==> config.mk <==
export PLATFORM = ihp-sg13g2
export DESIGN_NAME = demux_1n_stream_flat
export DESIGN_NICKNAME = d
export VERILOG_FILES = /design/src/rtl/demux_pkg.sv /design/src/rtl/demux_1n_stream_if.sv /design/src/rtl/demux_slot.sv /design/src/rtl/demux_1n_stream.sv /design/src/flat_wrapper.sv
export SDC_FILE = /design/constraint.sdc
export NUM_CORES = 1
export LEC_CHECK = 0
export BUFFER_PORTS_ARGS = -buffer_cell sg13g2_buf_2
export CORE_UTILIZATION = 29
export DETAILED_ROUTE_END_ITERATION = 7
export PLACE_DENSITY = 0.46
export SLEW_MARGIN = 20
export SYNTH_ARGS = -nofsm -noshare
export SYNTH_HDL_FRONTEND = slang
export SYNTH_SLANG_ARGS = --single-unit
export TNS_END_PERCENT = 100
==> constraint.sdc <==
create_clock -name clk -period 1.3 [get_ports clk]
set_input_delay 0.065 -clock clk [delete_from_list [all_inputs] [get_ports clk]]
set_output_delay 0.065 -clock clk [all_outputs]
set_load 0.01 [all_outputs]
==> src/rtl/demux_pkg.sv <==
// Shared sizing helpers and limits for the 1-to-N stream demultiplexer.
// Nothing here holds state; all widths derive from the channel count and beat width.
package demux_pkg;

  localparam int N_MAX  = 64;
  localparam int DW_MIN = 1;

  // Select width for n channels; never narrower than one bit.
  function automatic int sel_w(input int n);
    return (n < 2) ? 1 : $clog2(n);
  endfunction

  // Packed width of one slot's {valid, data} state.
  function automatic int slot_w(input int dw);
    return dw + 1;
  endfunction

endpackage

==> src/rtl/demux_1n_stream_if.sv <==
// Producer-side and per-channel consumer signals of the demux, bundled as one interface.
// in_bcast exists only when DEMUX_BCAST_EN is defined.
interface demux_1n_stream_if
  import demux_pkg::*;
#(
  parameter int N  = 8,
  parameter int DW = 8
);

  localparam int SW = sel_w(N);

  logic [DW-1:0]   in_data;
  logic [SW-1:0]   in_sel;
  logic            in_valid;
  logic            in_ready;
`ifdef DEMUX_BCAST_EN
  logic            in_bcast;
`endif
  logic [N*DW-1:0] out_data;
  logic [N-1:0]    out_valid;
  logic [N-1:0]    out_ready;
  logic            sel_err;

`ifdef DEMUX_BCAST_EN
  modport slave (
    input  in_data, in_sel, in_valid, in_bcast, out_ready,
    output in_ready, out_data, out_valid, sel_err
  );
  modport master (
    output in_data, in_sel, in_valid, in_bcast, out_ready,
    input  in_ready, out_data, out_valid, sel_err
  );
`else
  modport slave (
    input  in_data, in_sel, in_valid, out_ready,
    output in_ready, out_data, out_valid, sel_err
  );
  modport master (
    output in_data, in_sel, in_valid, out_ready,
    input  in_ready, out_data, out_valid, sel_err
  );
`endif

endinterface

==> src/rtl/demux_slot.sv <==
// One-entry output register slot; data appears one cycle after load.
// can_load is high when empty or when the held beat drains this cycle (pass-through replace).
module demux_slot
  import demux_pkg::*;
#(
  parameter int DW = 8
) (
  input  logic          clk,
  input  logic          rst_n,
  input  logic          load,
  input  logic [DW-1:0] load_data,
  input  logic          out_ready,
  output logic          out_valid,
  output logic [DW-1:0] out_data,
  output logic          can_load
);

  typedef struct packed {
    logic          valid;
    logic [DW-1:0] data;
  } slot_t;

  if ($bits(slot_t) != slot_w(DW)) begin : g_width_err
    $error("demux_slot: slot state width mismatch");
  end

  slot_t st;

  always_ff @(posedge clk or negedge rst_n) begin
    if (!rst_n) begin
      st <= '0;
    end else if (load) begin
      st.valid <= 1'b1;
      st.data  <= load_data;
    end else if (st.valid && out_ready) begin
      // Data is left in place after drain; only the valid bit drops.
      st.valid <= 1'b0;
    end
  end

  assign can_load  = !st.valid || out_ready;
  assign out_valid = st.valid;
  assign out_data  = st.data;

endmodule

==> src/rtl/demux_1n_stream.sv <==
// Registered 1-to-N stream demux: 1-cycle latency, one slot per channel.
// A stalled channel only deasserts in_ready for beats selecting it; optional broadcast via DEMUX_BCAST_EN.
module demux_1n_stream
  import demux_pkg::*;
#(
  parameter int N  = 8,
  parameter int DW = 8
) (
  input logic              clk,
  input logic              rst_n,
  demux_1n_stream_if.slave bus
);

  localparam int SW = sel_w(N);

  if (N < 2 || N > N_MAX || DW < DW_MIN) begin : g_param_err
    $error("demux_1n_stream: N must be 2..64 and DW at least 1");
  end

  logic [N-1:0]    can_load;
  logic [N-1:0]    load;
  logic [N-1:0]    slot_valid;
  logic [N*DW-1:0] slot_data;
  logic            bcast;
  logic            sel_hit;
  logic            sel_ready;
  logic            accept;
  logic            sel_err_q;

`ifdef DEMUX_BCAST_EN
  assign bcast = bus.in_bcast;
`else
  assign bcast = 1'b0;
`endif

  // Out-of-range selects match no channel, so sel_ready stays 1 and the beat is swallowed.
  always_comb begin
    sel_ready = 1'b1;
    sel_hit   = 1'b0;
    for (int k = 0; k < N; k++) begin
      if (bus.in_sel == SW'(k)) begin
        sel_ready = can_load[k];
        sel_hit   = 1'b1;
      end
    end
  end

  assign bus.in_ready = bcast ? (&can_load) : sel_ready;
  assign accept       = bus.in_valid && bus.in_ready;

  always_comb begin
    load = '0;
    for (int k = 0; k < N; k++) begin
      load[k] = accept && (bcast || (bus.in_sel == SW'(k)));
    end
  end

  always_ff @(posedge clk or negedge rst_n) begin
    if (!rst_n) begin
      sel_err_q <= 1'b0;
    end else if (accept && !bcast && !sel_hit) begin
      sel_err_q <= 1'b1;
    end
  end

  for (genvar k = 0; k < N; k++) begin : g_slot
    demux_slot #(.DW(DW)) u_slot (
      .clk       (clk),
      .rst_n     (rst_n),
      .load      (load[k]),
      .load_data (bus.in_data),
      .out_ready (bus.out_ready[k]),
      .out_valid (slot_valid[k]),
      .out_data  (slot_data[k*DW +: DW]),
      .can_load  (can_load[k])
    );
  end

  assign bus.out_valid = slot_valid;
  assign bus.out_data  = slot_data;
  assign bus.sel_err   = sel_err_q;

endmodule

==> src/flat_wrapper.sv <==
// flat-port wrapper written by rule: the top's interface ports become plain ports
module demux_1n_stream_flat import demux_pkg::*;
#(
  parameter int N  = 8,
  parameter int DW = 8
)
  (clk, rst_n, bus_in_data, bus_in_sel, bus_in_valid, bus_out_ready, bus_in_ready, bus_out_data, bus_out_valid, bus_sel_err);
  demux_1n_stream_if #(.N(N), .DW(DW)) bus_i ();
  input logic clk;
  input logic rst_n;
  input wire logic [$bits(bus_i.in_data)-1:0] bus_in_data;
  input wire logic [$bits(bus_i.in_sel)-1:0] bus_in_sel;
  input wire logic [$bits(bus_i.in_valid)-1:0] bus_in_valid;
  input wire logic [$bits(bus_i.out_ready)-1:0] bus_out_ready;
  output wire logic [$bits(bus_i.in_ready)-1:0] bus_in_ready;
  output wire logic [$bits(bus_i.out_data)-1:0] bus_out_data;
  output wire logic [$bits(bus_i.out_valid)-1:0] bus_out_valid;
  output wire logic [$bits(bus_i.sel_err)-1:0] bus_sel_err;
  assign bus_i.in_data = bus_in_data;
  assign bus_i.in_sel = bus_in_sel;
  assign bus_i.in_valid = bus_in_valid;
  assign bus_i.out_ready = bus_out_ready;
  assign bus_in_ready = bus_i.in_ready;
  assign bus_out_data = bus_i.out_data;
  assign bus_out_valid = bus_i.out_valid;
  assign bus_sel_err = bus_i.sel_err;
  demux_1n_stream #(.N(N), .DW(DW)) u_core (.clk(clk), .rst_n(rst_n), .bus(bus_i));
endmodule
==> ihp-sg13g2_excerpts/config.mk <==
# Excerpt of ihp-sg13g2/config.mk
# A value set with ?= is a default, which the design's own settings replace.
export DONT_USE_CELLS += \
sg13g2_lgcp_1 \
sg13g2_sighold \
sg13g2_slgcp_1 \
sg13g2_dfrbp_2
export IO_PLACER_V ?= Metal2
export IO_PLACER_H ?= Metal3
export CORE_MARGIN ?= 17.5
export PLACE_DENSITY ?= 0.65
export MIN_ROUTING_LAYER    ?= Metal2
export MAX_ROUTING_LAYER    ?= Metal5
==> ihp-sg13g2_excerpts/tech.lef <==
# Excerpt of ihp-sg13g2/lef/sg13g2_tech.lef
LAYER Metal2
  TYPE ROUTING ;
  DIRECTION VERTICAL ;
  PITCH 0.48 ;
  WIDTH 0.20 ;
END Metal2
LAYER Metal3
  TYPE ROUTING ;
  DIRECTION HORIZONTAL ;
  PITCH 0.42 ;
  WIDTH 0.20 ;
END Metal3
LAYER Metal4
  TYPE ROUTING ;
  DIRECTION VERTICAL ;
  PITCH 0.48 ;
  WIDTH 0.20 ;
END Metal4
LAYER Metal5
  TYPE ROUTING ;
  DIRECTION HORIZONTAL ;
  PITCH 0.42 ;
  WIDTH 0.20 ;
END Metal5
# Excerpt of ihp-sg13g2/lef/sg13g2_stdcell.lef
SITE CoreSite
  CLASS CORE ;
  SIZE 0.48 BY 3.78 ;
END CoreSite
==> ihp-sg13g2_excerpts/setRC.tcl <==
# Excerpt of ihp-sg13g2/setRC.tcl
# Resistance in kohm and capacitance in pF, per um of wire. Final timing uses extracted values instead.
set_layer_rc -layer Metal2 -resistance 2.53519E-03 -capacitance 1.69121E-04
set_layer_rc -layer Metal3 -resistance 1.54329E-03 -capacitance 1.82832E-04
set_layer_rc -layer Metal4 -resistance 6.31424E-04 -capacitance 1.66454E-04
set_layer_rc -layer Metal5 -resistance 6.84051E-04 -capacitance 8.57431E-05
set_wire_rc -signal -resistance 2.07259E-03 -capacitance 1.73072E-04
set_wire_rc -clock -resistance 2.48603E-03 -capacitance 1.44812E-04
==> ihp-sg13g2_excerpts/cells.lib <==
/* Parts of the Liberty data used for synthesis and timing (excerpt, values as in the source). It
   holds, for a selection of cell families, the type with the most total area after synthesis of the
   first run. It also covers part of the worst setup path after synthesis of the first run. Some of
   that path's arcs have their delay table, with only the index points near the path's slews and
   loads. Of an arc's conditions, only those that set its delay on the path are kept. Other cells,
   attributes and tables are omitted. */
/* ihp-sg13g2/lib/sg13g2_stdcell_typ_1p20V_25C.lib */
library (sg13g2_stdcell_typ_1p20V_25C) {
  delay_model : table_lookup;
  capacitive_load_unit (1,pf);
  leakage_power_unit : "1pW";
  time_unit : "1ns";
  voltage_unit : "1V";
  nom_temperature : 25;
  nom_voltage : 1.2;
  operating_conditions (sg13g2_stdcell_typ_1p20V_25C) {
    process : 1;
    temperature : 25;
    voltage : 1.2;
  }
  lu_table_template (TIMING_DELAY_7x7ds1) {
    variable_1 : input_net_transition;
    variable_2 : total_output_net_capacitance;
  }
  cell (sg13g2_buf_4) {
    area : 14.5152;
    cell_leakage_power : 337.354;
    pin (X) {
      direction : "output";
      function : "A";
    }
    pin (A) {
      direction : "input";
      capacitance : 0.00370215;
    }
  }
  cell (sg13g2_dfrbpq_1) {
    area : 48.9888;
    cell_leakage_power : 510.516;
    pin (Q) {
      direction : "output";
      function : "IQ";
      timing () {
        related_pin : "CLK";
        timing_sense : non_unate;
        timing_type : rising_edge;
        cell_fall (TIMING_DELAY_7x7ds1) {
          index_1 ("0.0186, 0.0966, 0.174");
          index_2 ("0.001, 0.0234");
          values ( \
            "0.154285, 0.209118", \
            "0.191894, 0.246853", \
            "0.217177, 0.272107" \
          );
        }
      }
    }
    pin (CLK) {
      direction : "input";
      capacitance : 0.00276968;
    }
    pin (D) {
      direction : "input";
      capacitance : 0.00141962;
    }
    pin (RESET_B) {
      direction : "input";
      capacitance : 0.00508666;
    }
    ff (IQ,IQN) {
      clear : "RESET_B'";
      clocked_on : "CLK";
      next_state : "D";
    }
  }
  cell (sg13g2_mux2_1) {
    area : 18.144;
    cell_leakage_power : 246.339;
    pin (X) {
      direction : "output";
      function : "(!S*A0)+(S*A1)";
      timing () {
        related_pin : "S";
        timing_sense : negative_unate;
        timing_type : combinational;
        when : "(A0 * !A1)";
        cell_fall (TIMING_DELAY_7x7ds1) {
          index_1 ("0.0186, 0.0966");
          index_2 ("0.001, 0.0234");
          values ( \
            "0.138607, 0.204684", \
            "0.171992, 0.237997" \
          );
        }
      }
    }
    pin (A0) {
      direction : "input";
      capacitance : 0.00278055;
    }
    pin (A1) {
      direction : "input";
      capacitance : 0.00288461;
    }
    pin (S) {
      direction : "input";
      capacitance : 0.00505031;
    }
  }
  cell (sg13g2_nand2b_1) {
    area : 9.072;
    pin (Y) {
      direction : "output";
      function : "!(!A_N*B)";
      timing () {
        related_pin : "B";
        timing_sense : negative_unate;
        timing_type : combinational;
        cell_rise (TIMING_DELAY_7x7ds1) {
          index_1 ("0.0186, 0.0966, 0.174");
          index_2 ("0.001, 0.0234, 0.039");
          values ( \
            "0.0261567, 0.0904872, 0.133911", \
            "0.0523392, 0.133828, 0.178331", \
            "0.0661732, 0.168479, 0.217948" \
          );
        }
      }
    }
    pin (A_N) {
      direction : "input";
      capacitance : 0.00224218;
    }
    pin (B) {
      direction : "input";
      capacitance : 0.00302537;
    }
  }
  cell (sg13g2_o21ai_1) {
    area : 9.072;
    pin (Y) {
      direction : "output";
      function : "!((A1+A2)*B1)";
      timing () {
        related_pin : "A2";
        timing_sense : negative_unate;
        timing_type : combinational;
        cell_fall (TIMING_DELAY_7x7ds1) {
          index_1 ("0.0186, 0.0966");
          index_2 ("0.001, 0.0234, 0.039");
          values ( \
            "0.0393224, 0.133673, 0.19786", \
            "0.0625656, 0.168741, 0.233757" \
          );
        }
      }
    }
    pin (A1) {
      direction : "input";
      capacitance : 0.00337155;
    }
    pin (A2) {
      direction : "input";
      capacitance : 0.0033406;
    }
    pin (B1) {
      direction : "input";
      capacitance : 0.00320963;
    }
  }
}
# == Word level (Yosys, flattened, before mapping) ==
# Cells that the tools add are included.
# totals
register_bits,73
in_bits,22
output_inout_bits,74
wordCells,100
# classes
n_eq_ne,7
muxes,32
n_reduce_logical,44
# op_table
cell,n
$mux 1,32
$logic_and 1x1->1,18
$reduce_bool 2->1,8
$eq 3x3->1 const B,4
$logic_not 1->1,9
$logic_or 1x1->1,8
$eq 3x2->1 const B,2
$eq 3x1->1 const B,1
$logic_not 3->1,1

# == Longest topological paths before layout ==
# Gate-level depths: netlist of the first run.
# depth
depth_word,13
mapped_depth,6

# == Cells and area by module ==
# From an unflattened synthesis of the first run, not the netlist that was laid out.
# unflattened
cells_unflattened,198
hier_area_um2,5597.4
# by_module_without_submodules
module,instances,cells_each,area_per_inst_um2,seq_area_each_um2
demux_slot,8,20,649.6,440.9
demux_1n_stream,1,38,401.0,0.0

# == Worst setup path after synthesis of the first run ==
# No wires, ideal clock.
# synth_timing
path_type,reg2reg
startpoint,"reg u_core.g_slot[6].u_slot.st, in the netlist u_core.g_slot[6].u_slot.out_valid"
endpoint,"reg u_core.g_slot[7].u_slot.st, in the netlist u_core.g_slot[7].u_slot.out_data[0]"
setup_time_ns,0.122
t_arrival_ns,0.874
path_slack_ns,0.304
stages_incl_launch_ff,7
path_buffers,1
path_cell_list,dfrbpq_1 -> nand2b_1 -> o21ai_1 -> o21ai_1 -> and4_1 -> buf_8 -> mux2_1
# synth_between
elab_chain_len,6
# synth_lines
element,line,source
"start, declared",demux_slot.sv:27,slot_t st;
$logic_not 1->1,demux_slot.sv:41,assign can_load = !st.valid || out_ready;
$logic_or 1x1->1,demux_slot.sv:41,
$mux 1 (2 in a row),demux_1n_stream.sv:41,if (bus.in_sel == SW'(k)) begin
$logic_and 1x1->1,demux_1n_stream.sv:49,assign accept = bus.in_valid && bus.in_ready;
$logic_and 1x1->1,demux_1n_stream.sv:54,load[k] = accept && (bcast || (bus.in_sel == SW'(k)));
"end, declared",demux_slot.sv:27,
# No other way between the ends.
# A chain may end at the register's enable or synchronous reset.

# == Worst setup path after layout of the first run ==
# layout_timing
startpoint,in bus_out_ready[1]
endpoint,"reg u_core.g_slot[2].u_slot.st, in the netlist u_core.g_slot[2].u_slot.out_data[3]"
# layout_between
elab_chain_len,10
# layout_lines
element,line,source
"start, declared",flat_wrapper.sv:14,input wire logic [$bits(bus_i.out_ready)-1:0] bus_out_ready;
$logic_or 1x1->1,demux_slot.sv:41,
$mux 1 (7 in a row),demux_1n_stream.sv:41,
$logic_and 1x1->1,demux_1n_stream.sv:49,
$logic_and 1x1->1,demux_1n_stream.sv:54,
"end, declared",demux_slot.sv:27,
# No other way between the ends.

# == The excerpt's cells in the synthesized netlist of the first run ==
# synth_cells_by_type
cell_type,n,total_area_um2
dfrbpq_1,72,3527.2
mux2_1,64,1161.2
buf_4,7,101.6
nand2b_1,6,54.4
o21ai_1,5,45.4
types not in the excerpt (15),39,368.3
total,193,5258.1

# == Worst setup path after synthesis of the first run, arc by arc ==
# No wires, ideal clock.
# synth_launch
path_type,reg2reg
launch_clock_arrival_ns,0.0000
# synth_path_arcs
cell_type,arc,edges,in_slew_ns,output_load_pF,arc_delay_ns,out_arrival_ns
dfrbpq_1,CLK -> Q,rise -> fall,0.0000,0.0051,0.1554,0.1554
nand2b_1,B -> Y,fall -> rise,0.0264,0.0065,0.0448,0.2003
o21ai_1,A2 -> Y,rise -> fall,0.0418,0.0032,0.0556,0.2560
o21ai_1,A2 -> Y,fall -> rise,0.0371,0.0145,0.1612,0.4172
and4_1,C -> X,rise -> rise,0.1774,0.0087,0.2154,0.6326
buf_8,A -> X,rise -> rise,0.0622,0.0431,0.0936,0.7262
mux2_1,S -> X,rise -> fall,0.0365,0.0014,0.1475,0.8738
# synth_capture
t_arrival_ns,0.8738
required_ns,1.1782
path_slack_ns,0.3044

==> metrics, run 1 <==
mapped cell area 0.005258 sq mm; Worst Setup End Kind flop; Area Overhead vs Synth 32.57%; outcome complete, but fails checks; Die W 169.7 um; Gate Count Post-Synth 193; pwr dens 891.9 mW/mm^2; GRT Metal3 Usage 0.09295; Metal4 wire length 98 um; syn nets 215; reg2reg start u_core.g_slot[1].u_slot.out_valid; routed vias/inst 5.533; end point of the critical path u_core.g_slot[2].u_slot.out_data[3]; GRT Metal4 Usage 0; critical path class in -> reg; register area share after synthesis 0.6708; commonest non-fill, non-tap cells in the layout buf_2, dfrbpq_1, mux2_1; Metal2 Wirelength 6.433 mm; Worst EP required 1510 ps; Die H 169.7 um; grt total ovfl 0; starting DRC count in detailed routing 62; setup ws final 90.84 ps; final antenna-violating net count 0; CTS root buffer buf_4; max-cap violation count 0; via count 1953; Fillers 1074; fin. max-slew vios 0; DP HPWL 8.997 mm; Relative slew margins 0.9042; Routed WL 11.86 mm; Seq cells post-synth 72; area occupied by multi-input gates 0.001517 sq mm; Sink Count 72; most common cell after layout, fill and taps aside buf_2; die area 0.02878 sq mm; num rows 35; latest clock arrival within the worst-skew pair 330 ps; Tap Count 0; DRT Pass-1 Iters 4; period utilization 0.9301; vias in the first global route 2192; # diodes 0; final setup violation count 0; register area 0.003527 sq mm; DRC Markers 0; Mean Syn Cell Area 27.24 sq um; I/O Buffers 94; most used routing layer Metal2; Initial Utilization 0.2968; CTS tree done; DR WL/cell 33.60 um; worst vdd ir 8.203 mV; Period minus WS final 1209 ps; Tot GR Track Use 0.05651; worst hold path type in -> reg; Metal3 WL 5.327 mm; Max H-tree Level 4; TritonCTS Buffers 17; Worst Tran Pin Value 240.1 ps; Clock Tree Buf Depth 2; antenna violations before repair 0; share of cells above drive strength 1 0.3654; pin count of the biggest net entering global routing 17; synth warn 1; CP Max Fanout 5; RePlAce Congestion 0.4920; Netlist cell types 20; f_max 827.0 MHz; final hold viol count 0; Placed Cells 301; Startpoint Class input port; pre-CTS setup slack 9.708 ps; worst reg-to-reg setup slack 100 ps; Crit. Startpoint bus_out_ready[1]; data arrival time of the worst path 1420 ps; Ports 96; Setup Skew 3.163 ps; FF-to-FF End u_core.g_slot[2].u_slot.out_data[3]; Metal2 usage 0.1377; Finished Layout Cells 353; max-fanout violation count 1; r2r worst-path depth 8; Static Leak 722.5 nW; core area 0.01772 sq mm; clk slew on worst S/H paths 30 ps; final net count 369; first-pass GRT wire length 16.99 mm; violated checks max-fanout violations
layout make-up:
type / count / share of cell area
clock buffers: 17 / 0.05622
tie cells: 1 / 0.001041
multi-input cells: 100 / 0.2176
clock inverters: 8 / 0.006247
flip-flops and latches: 72 / 0.5060
inverters: 3 / 0.002343
repair buffers: 152 / 0.2106
critical path, cell delays in order:
cell	delay [ps]
dlygate4sd3_1	360
buf_2	70
nand2b_1	120
a221oi_1	160
o21ai_1	80
buf_2	110
nand4_1	60
buf_1	100
buf_1	130
mux2_1	180
Yosys cell counts:
cell type / count / area [sq um]
nor2b_2: 1 / 12.70
nand3b_1: 2 / 25.40
nand4_1: 7 / 76.20
mux2_1: 64 / 1161
and2_1: 2 / 18.14
nand2_1: 6 / 43.55
or2_1: 1 / 9.072
inv_1: 3 / 16.33
and4_1: 1 / 14.52
dfrbpq_1: 72 / 3527
tielo: 1 / 7.258
nor2_2: 1 / 10.89
buf_4: 7 / 101.6
nor2_1: 1 / 7.258
o21ai_1: 5 / 45.36
nand2b_1: 6 / 54.43
nor2b_1: 1 / 9.072
buf_8: 1 / 23.59
a221oi_1: 2 / 29.03
buf_1: 9 / 65.32
through the flow:
step | power [W] | utilization | area [sq um] | setup TNS, ps | hold WS [ps]
finish | 0.006217 | 0.3934 | 6971 | 0 | 125.8
global route | 0.006466 | 0.3934 | 6971 | -4.827 | 122.3
CTS | 0.006289 | 0.3875 | 6866 | 0 | 2.241
detailed placement | 0.004688 | 0.3482 | 6169 | 0 | 209.4
global placement | 0.004685 | 0.3482 | 6169 | 0 | 206.3
floorplan | 0.004136 | - | 5258 | 0 | 138.8
routing by layer:
metal   up-vias  part of all wire
Metal1     1044                 -
Metal4        0            0.0083
Metal2      899              0.54
Metal5        -                 0
Metal3       10              0.45
flip-flops by register name, indices dropped and copies added (netlist names):
| register | flops |
|---|---|
| u_core.g_slot.u_slot.out_valid | 8 |
| u_core.g_slot.u_slot.out_data | 64 |
where the power goes:
group          total, W  internal, W  switching, W
combinational  0.000898     0.000527      0.000371
sequential      0.00376      0.00360      0.000166
clock           0.00156     0.000944      0.000614
total           0.00622      0.00507       0.00115
timing repair:
| item | in CTS | in global routing |
|---|---|---|
| hold buffers | 16 | 1 |
| setup buffers | 0 | 10 |
| endpoints found under the hold margin | 52 | 2 |
| endpoints found under the setup margin | 0 | 34 |
| gates resized for setup | 0 | 5 |
logic make-up (layout without fill, tap and decap cells):
group / count (synthesis) / in the layout / share of synthesized area
other: 1 / 1 / 0.001380
DFF: 72 / 72 / 0.6708
and+or+nand+nor: 29 / 29 / 0.05349
AOI/OAI and AO/OA: 7 / 7 / 0.01415
buffers and inverters: 20 / 180 / 0.03934
muxes: 64 / 64 / 0.2208
how the worst min path moves through the flow:
stage / from / end / slack [ps] / depth (start not counted)
5_1_grt: bus_in_sel[2] / u_core.g_slot[6].u_slot.out_valid / 120 / 4
4_1_cts: bus_in_data[0] / u_core.g_slot[2].u_slot.out_data[0] / 2 / 2
3_3_place_gp: bus_out_ready[3] / u_core.g_slot[3].u_slot.out_valid / 210 / 2
2_1_floorplan: bus_out_ready[3] / u_core.g_slot[3].u_slot.out_valid / 140 / 1
6_report: bus_in_sel[2] / u_core.g_slot[6].u_slot.out_valid / 130 / 4
3_5_place_dp: bus_out_ready[3] / u_core.g_slot[3].u_slot.out_valid / 210 / 2
No activity file was read; power rests on OpenSTA's default activity.
==> run 2, diff against run 1 <==
Settings changed: CORE_ASPECT_RATIO from default to 1.2.
==> run 2 against run 1 <==
Critical path depth is 1 lower. Worst hold slack worse by 100 ps. The run still ends with max-fanout violations unresolved. Clock skew is 3.6 ps higher. Largest power group unchanged. Largest cell class unchanged. Highest routed layer unchanged.
==> metrics, run 2 (same netlist as run 1, synthesis figures left out) <==
Static Leak 708.9 nW; Worst Tran Pin Value 241.0 ps; pwr dens 1015 mW/mm^2; unrepaired setup endpoints after global routing true; starting DRC count in detailed routing 50; Setup Skew 6.806 ps; data arrival time of the worst path 1420 ps; max-cap violation count 0; pin count of the biggest net entering global routing 17; DRT Pass-1 Iters 4; I/O Buffers 94; critical path class in -> reg; commonest non-fill, non-tap cells in the layout buf_2, dfrbpq_1, mux2_1; final setup violation count 0; worst hold path type in -> reg; via count 1890; Worst EP required 1480 ps; num rows 38; CTS root buffer buf_8; outcome complete, but fails checks; f_max 801.8 MHz; Period minus WS final 1247 ps; routed vias/inst 5.642; violated checks max-fanout violations; antenna violations before repair 0; first-pass GRT wire length 16.86 mm; setup_tns 0 ps; Worst Setup End Kind flop; worst vdd ir 10.08 mV; RePlAce Congestion 0.5053; most common cell after layout, fill and taps aside buf_2; Startpoint Class input port; fin. max-slew vios 0; Tot GR Track Use 0.05568; CP Max Fanout 5; Routed WL 11.67 mm; period utilization 0.9593; Clock Tree Buf Depth 2; core area 0.01758 sq mm; clk slew on worst S/H paths 30 ps; final antenna-violating net count 0; # diodes 0; Sink Count 72; final net count 351; Die W 157.9 um; Relative slew margins 0.9039; DP HPWL 9.064 mm; Initial Utilization 0.2991; Tap Count 0; die area 0.02882 sq mm; CTS tree done; Max H-tree Level 4; latest clock arrival within the worst-skew pair 290 ps; grt total ovfl 0; share of cells above drive strength 1 0.3970; Ports 96; Die H 182.5 um; max-fanout violation count 1; DRC Markers 0; number of flip-flops in the largest register 64; DR WL/cell 34.83 um; Area Overhead vs Synth 36.02%; total power draw 0.007260 W; final hold viol count 0; vias in the first global route 2158; TritonCTS Buffers 17
==> run 2: metal layers <==
| metal | vias up | GRT usage | wire length (um) |
|---|---|---|---|
| Metal2 | 847 | 0.1285 | 5921 |
| Metal4 | 0 | 0 | 141 |
| Metal3 | 28 | 0.09677 | 5604 |
| Metal1 | 1015 | - | - |
| Metal5 | - | 0 | 0 |
==> run 2: critical path, stage by stage <==
cell,delay (ps)
buf_2,50
dlygate4sd3_1,350
nand2b_1,90
o21ai_1,80
o21ai_1,220
nand4_1,160
buf_2,120
buf_2,130
mux2_1,150
==> run 2: area by class of cell <==
cell class                      count  area [sq um]
Fill cell                        1054         10430
Sequential cell                    72          3527
Multi-Input combinational cell    100          1522
Timing Repair Buffer              134          1286
Clock buffer                       17         749.3
Clock inverter                      8         43.55
Inverter                            3         16.33
Tie cell                            1         7.258
==> run 2: per-stage QoR <==
| stage | util | cell area (sq um) | setup slack [ps] | instances | hold WS (ps) |
|---|---|---|---|---|---|
| floorplan | - | 5258 | 304.4 | 193 | 138.8 |
| global placement | 0.3501 | 6154 | 41.73 | 299 | 214.0 |
| finish | 0.4068 | 7152 | 52.87 | 335 | 22.77 |
| global route | 0.4068 | 7152 | -31.35 | 335 | 5.666 |
| detailed placement | 0.3501 | 6154 | 20.11 | 299 | 215.1 |
| CTS | 0.4044 | 7111 | 19.72 | 334 | 4.978 |
==> run 2: timing repair <==
| action | in CTS | in global routing |
|---|---|---|
| setup buffers | 0 | 2 |
| endpoints found under the hold margin | 11 | 0 |
| hold buffers | 10 | 0 |
| gates resized for setup | 0 | 15 |
| setup endpoints to repair | 0 | 57 |
==> run 2: power by group <==
group	total, W	internal [W]	switching (W)
Sequential	0.00377	0.00360	0.000171
Combinational	0.000874	0.000511	0.000363
Clock	0.00262	0.00186	0.000759
Total	0.00726	0.00597	0.00129
==> run 2: worst paths after layout <==
check	startpoint	end	slack, ps	cells after the start
setup / recovery	bus_out_ready[2]	u_core.g_slot[3].u_slot.out_data[2]	50	9
hold / removal	bus_in_data[1]	u_core.g_slot[3].u_slot.out_data[1]	20	2
setup reg to reg	u_core.g_slot[2].u_slot.out_valid	u_core.g_slot[3].u_slot.out_data[2]	80	7
hold reg to reg	u_core.g_slot[1].u_slot.out_valid	u_core.g_slot[1].u_slot.out_valid	300	2
max in group asynchronous	rst_n	u_core.g_slot[0].u_slot.out_data[2]	470	4
min in group asynchronous	rst_n	u_core.g_slot[4].u_slot.out_data[5]	370	2
==> run 3, diff against run 2 <==
Settings changed: PLACE_DENSITY 0.46 to default, PLACE_DENSITY_LB_ADDON from default to 0.15.
==> run 3 against run 2 <==
The flow still finishes with violations (max-fanout violations). Largest power group unchanged. First-iteration DRC count rose by 120%. Critical path type unchanged. Final cell count rose by 3.6%. Largest cell class unchanged. Worst hold slack got worse by 6.6 ps. Register-to-register slack barely moved.
==> metrics, run 3 (same netlist as run 1, synthesis figures left out) <==
setup ws final 29.40 ps; CTS root buffer buf_8; worst vdd ir 7.675 mV; final net count 363; first-pass GRT wire length 17.02 mm; Tap Count 0; final setup violation count 0; most common cell after layout, fill and taps aside buf_2; pin count of the biggest net entering global routing 17; Setup Skew 5.490 ps; end point of the critical path u_core.g_slot[2].u_slot.out_valid; Die W 157.9 um; Placed Area 0.006156 sq mm; final hold viol count 0; Worst EP required 1480 ps; FF-to-FF End u_core.g_slot[2].u_slot.out_valid; Tot GR Track Use 0.05705; commonest non-fill, non-tap cells in the layout buf_2, dfrbpq_1, mux2_1; design area 0.007225 sq mm; pwr dens 1008 mW/mm^2; Metal3 WL 5.465 mm; outcome complete, but fails checks; WP depth 17; DRC Markers 0; final antenna-violating net count 0; vias in the first global route 2141; Routed WL 11.85 mm; Ports 96; Metal2 Wirelength 6.305 mm; Initial Utilization 0.2991; CP top delay family buffers and inverters; crit path buf inv count 15; clk slew on worst S/H paths 30 ps; Sink Count 72; unrepaired setup endpoints after global routing true; period utilization 0.9774; Die H 182.5 um; pre-CTS setup slack 39.35 ps; CTS tree done; Startpoint Class input port; share of cells above drive strength 1 0.3718; Static Leak 705.4 nW; worst reg-to-reg setup slack 70 ps; Area Overhead vs Synth 37.41%; worst hold path type in -> async; Critical Path Most Common Cell buf_1; DRT Pass-1 Iters 4; Relative slew margins 0.9094; latest clock arrival within the worst-skew pair 290 ps; RePlAce Congestion 0.5018; routed vias/inst 5.556; I/O Buffers 94; Placed Cells 299; critical path class in -> reg; via count 1928; Finished Layout Cells 347; Metal4 wire length 81 um; Clock Tree Buf Depth 2; DP HPWL 8.872 mm; # diodes 0; Worst Setup End Kind flop; num rows 38; max-fanout violation count 1; reg2reg start u_core.g_slot[2].u_slot.out_valid; Worst Tran Pin Value 227.1 ps; starting DRC count in detailed routing 110; antenna violations before repair 0; slowest cell delay on critical path 360 ps; Crit. Startpoint bus_out_ready[2]; max-cap violation count 0; slowest CP cell dlygate4sd3_1; critical path cell sequence dlygate4sd3_1, buf_2, nand2b_1, buf_1, buf_1, buf_1, buf_1, buf_1, buf_1, buf_1, buf_1, buf_1, buf_1, buf_1, buf_1, buf_1, nand2_1; fin. max-slew vios 0; CP Max Fanout 2; f_max 787.0 MHz; total power draw 0.007282 W; violated checks max-fanout violations; DR WL/cell 34.16 um; grt total ovfl 0; r2r worst-path depth 15; Period minus WS final 1271 ps; core area 0.01758 sq mm; TritonCTS Buffers 17; Max H-tree Level 4; number of flip-flops in the largest register 64; die area 0.02882 sq mm; data arrival time of the worst path 1450 ps; Final Util 0.4109
-- run 3: how the worst min path moves through the flow --
stage / slack (ps) / endpoint / from
2_1_floorplan: 140 / u_core.g_slot[3].u_slot.out_valid / bus_out_ready[3]
3_3_place_gp: 210 / u_core.g_slot[3].u_slot.out_valid / bus_out_ready[3]
3_5_place_dp: 220 / u_core.g_slot[3].u_slot.out_valid / bus_out_ready[3]
4_1_cts: 2 / u_core.g_slot[3].u_slot.out_data[0] / rst_n
5_1_grt: 0.3 / u_core.g_slot[7].u_slot.out_data[4] / rst_n
6_report: 20 / u_core.g_slot[3].u_slot.out_data[0] / rst_n
-- run 3: final cells by class --
cell class,count,area [sq um]
clock buffers,17,749.3
clock inverters,8,43.55
fillers,1057,10360
inverters,3,16.33
multi-input cells,100,1517
flip-flops and latches,72,3527
tie cells,1,7.258
repair buffers,146,1364
-- run 3: repair_timing --
item	in CTS	in global routing
gates resized for setup	0	11
setup buffers	0	15
endpoints found under the hold margin	8	0
hold buffers	9	0
setup endpoints to repair	0	54
-- run 3: power breakdown --
group | total (W) | switching, W | internal [W]
clock network | 0.00263 | 0.000771 | 0.00186
logic | 0.000883 | 0.000370 | 0.000513
registers | 0.00377 | 0.000170 | 0.00360
-- run 3: worst register-to-register path: stages, from the launching register on --
cell and delay [ps]:
dfrbpq_1 180, nand2b_1 70, buf_1 80, buf_1 70
buf_1 60, buf_1 70, buf_1 60, buf_1 60
buf_1 60, buf_1 60, buf_1 60, buf_1 60
buf_1 70, buf_1 60, buf_1 60, nand2_1 30
-- run 3: through the flow --
| stage | setup TNS, ps | hold slack, ps |
|---|---|---|
| 3_3_place_gp | 0 | 211.7 |
| 2_1_floorplan | 0 | 138.8 |
| 3_5_place_dp | 0 | 217.9 |
| 6_report | 0 | 16.22 |
| 5_1_grt | -112.4 | 0.2527 |
| 4_1_cts | 0 | 1.879 |
-- run 3: per-layer routing --
layer	part of all wire	global-route usage	vias to the layer above
Metal1	-	-	1042
Metal2	0.53	0.1367	868
Metal3	0.46	0.09504	18
Metal4	0.0068	0	0
Metal5	0	0	-
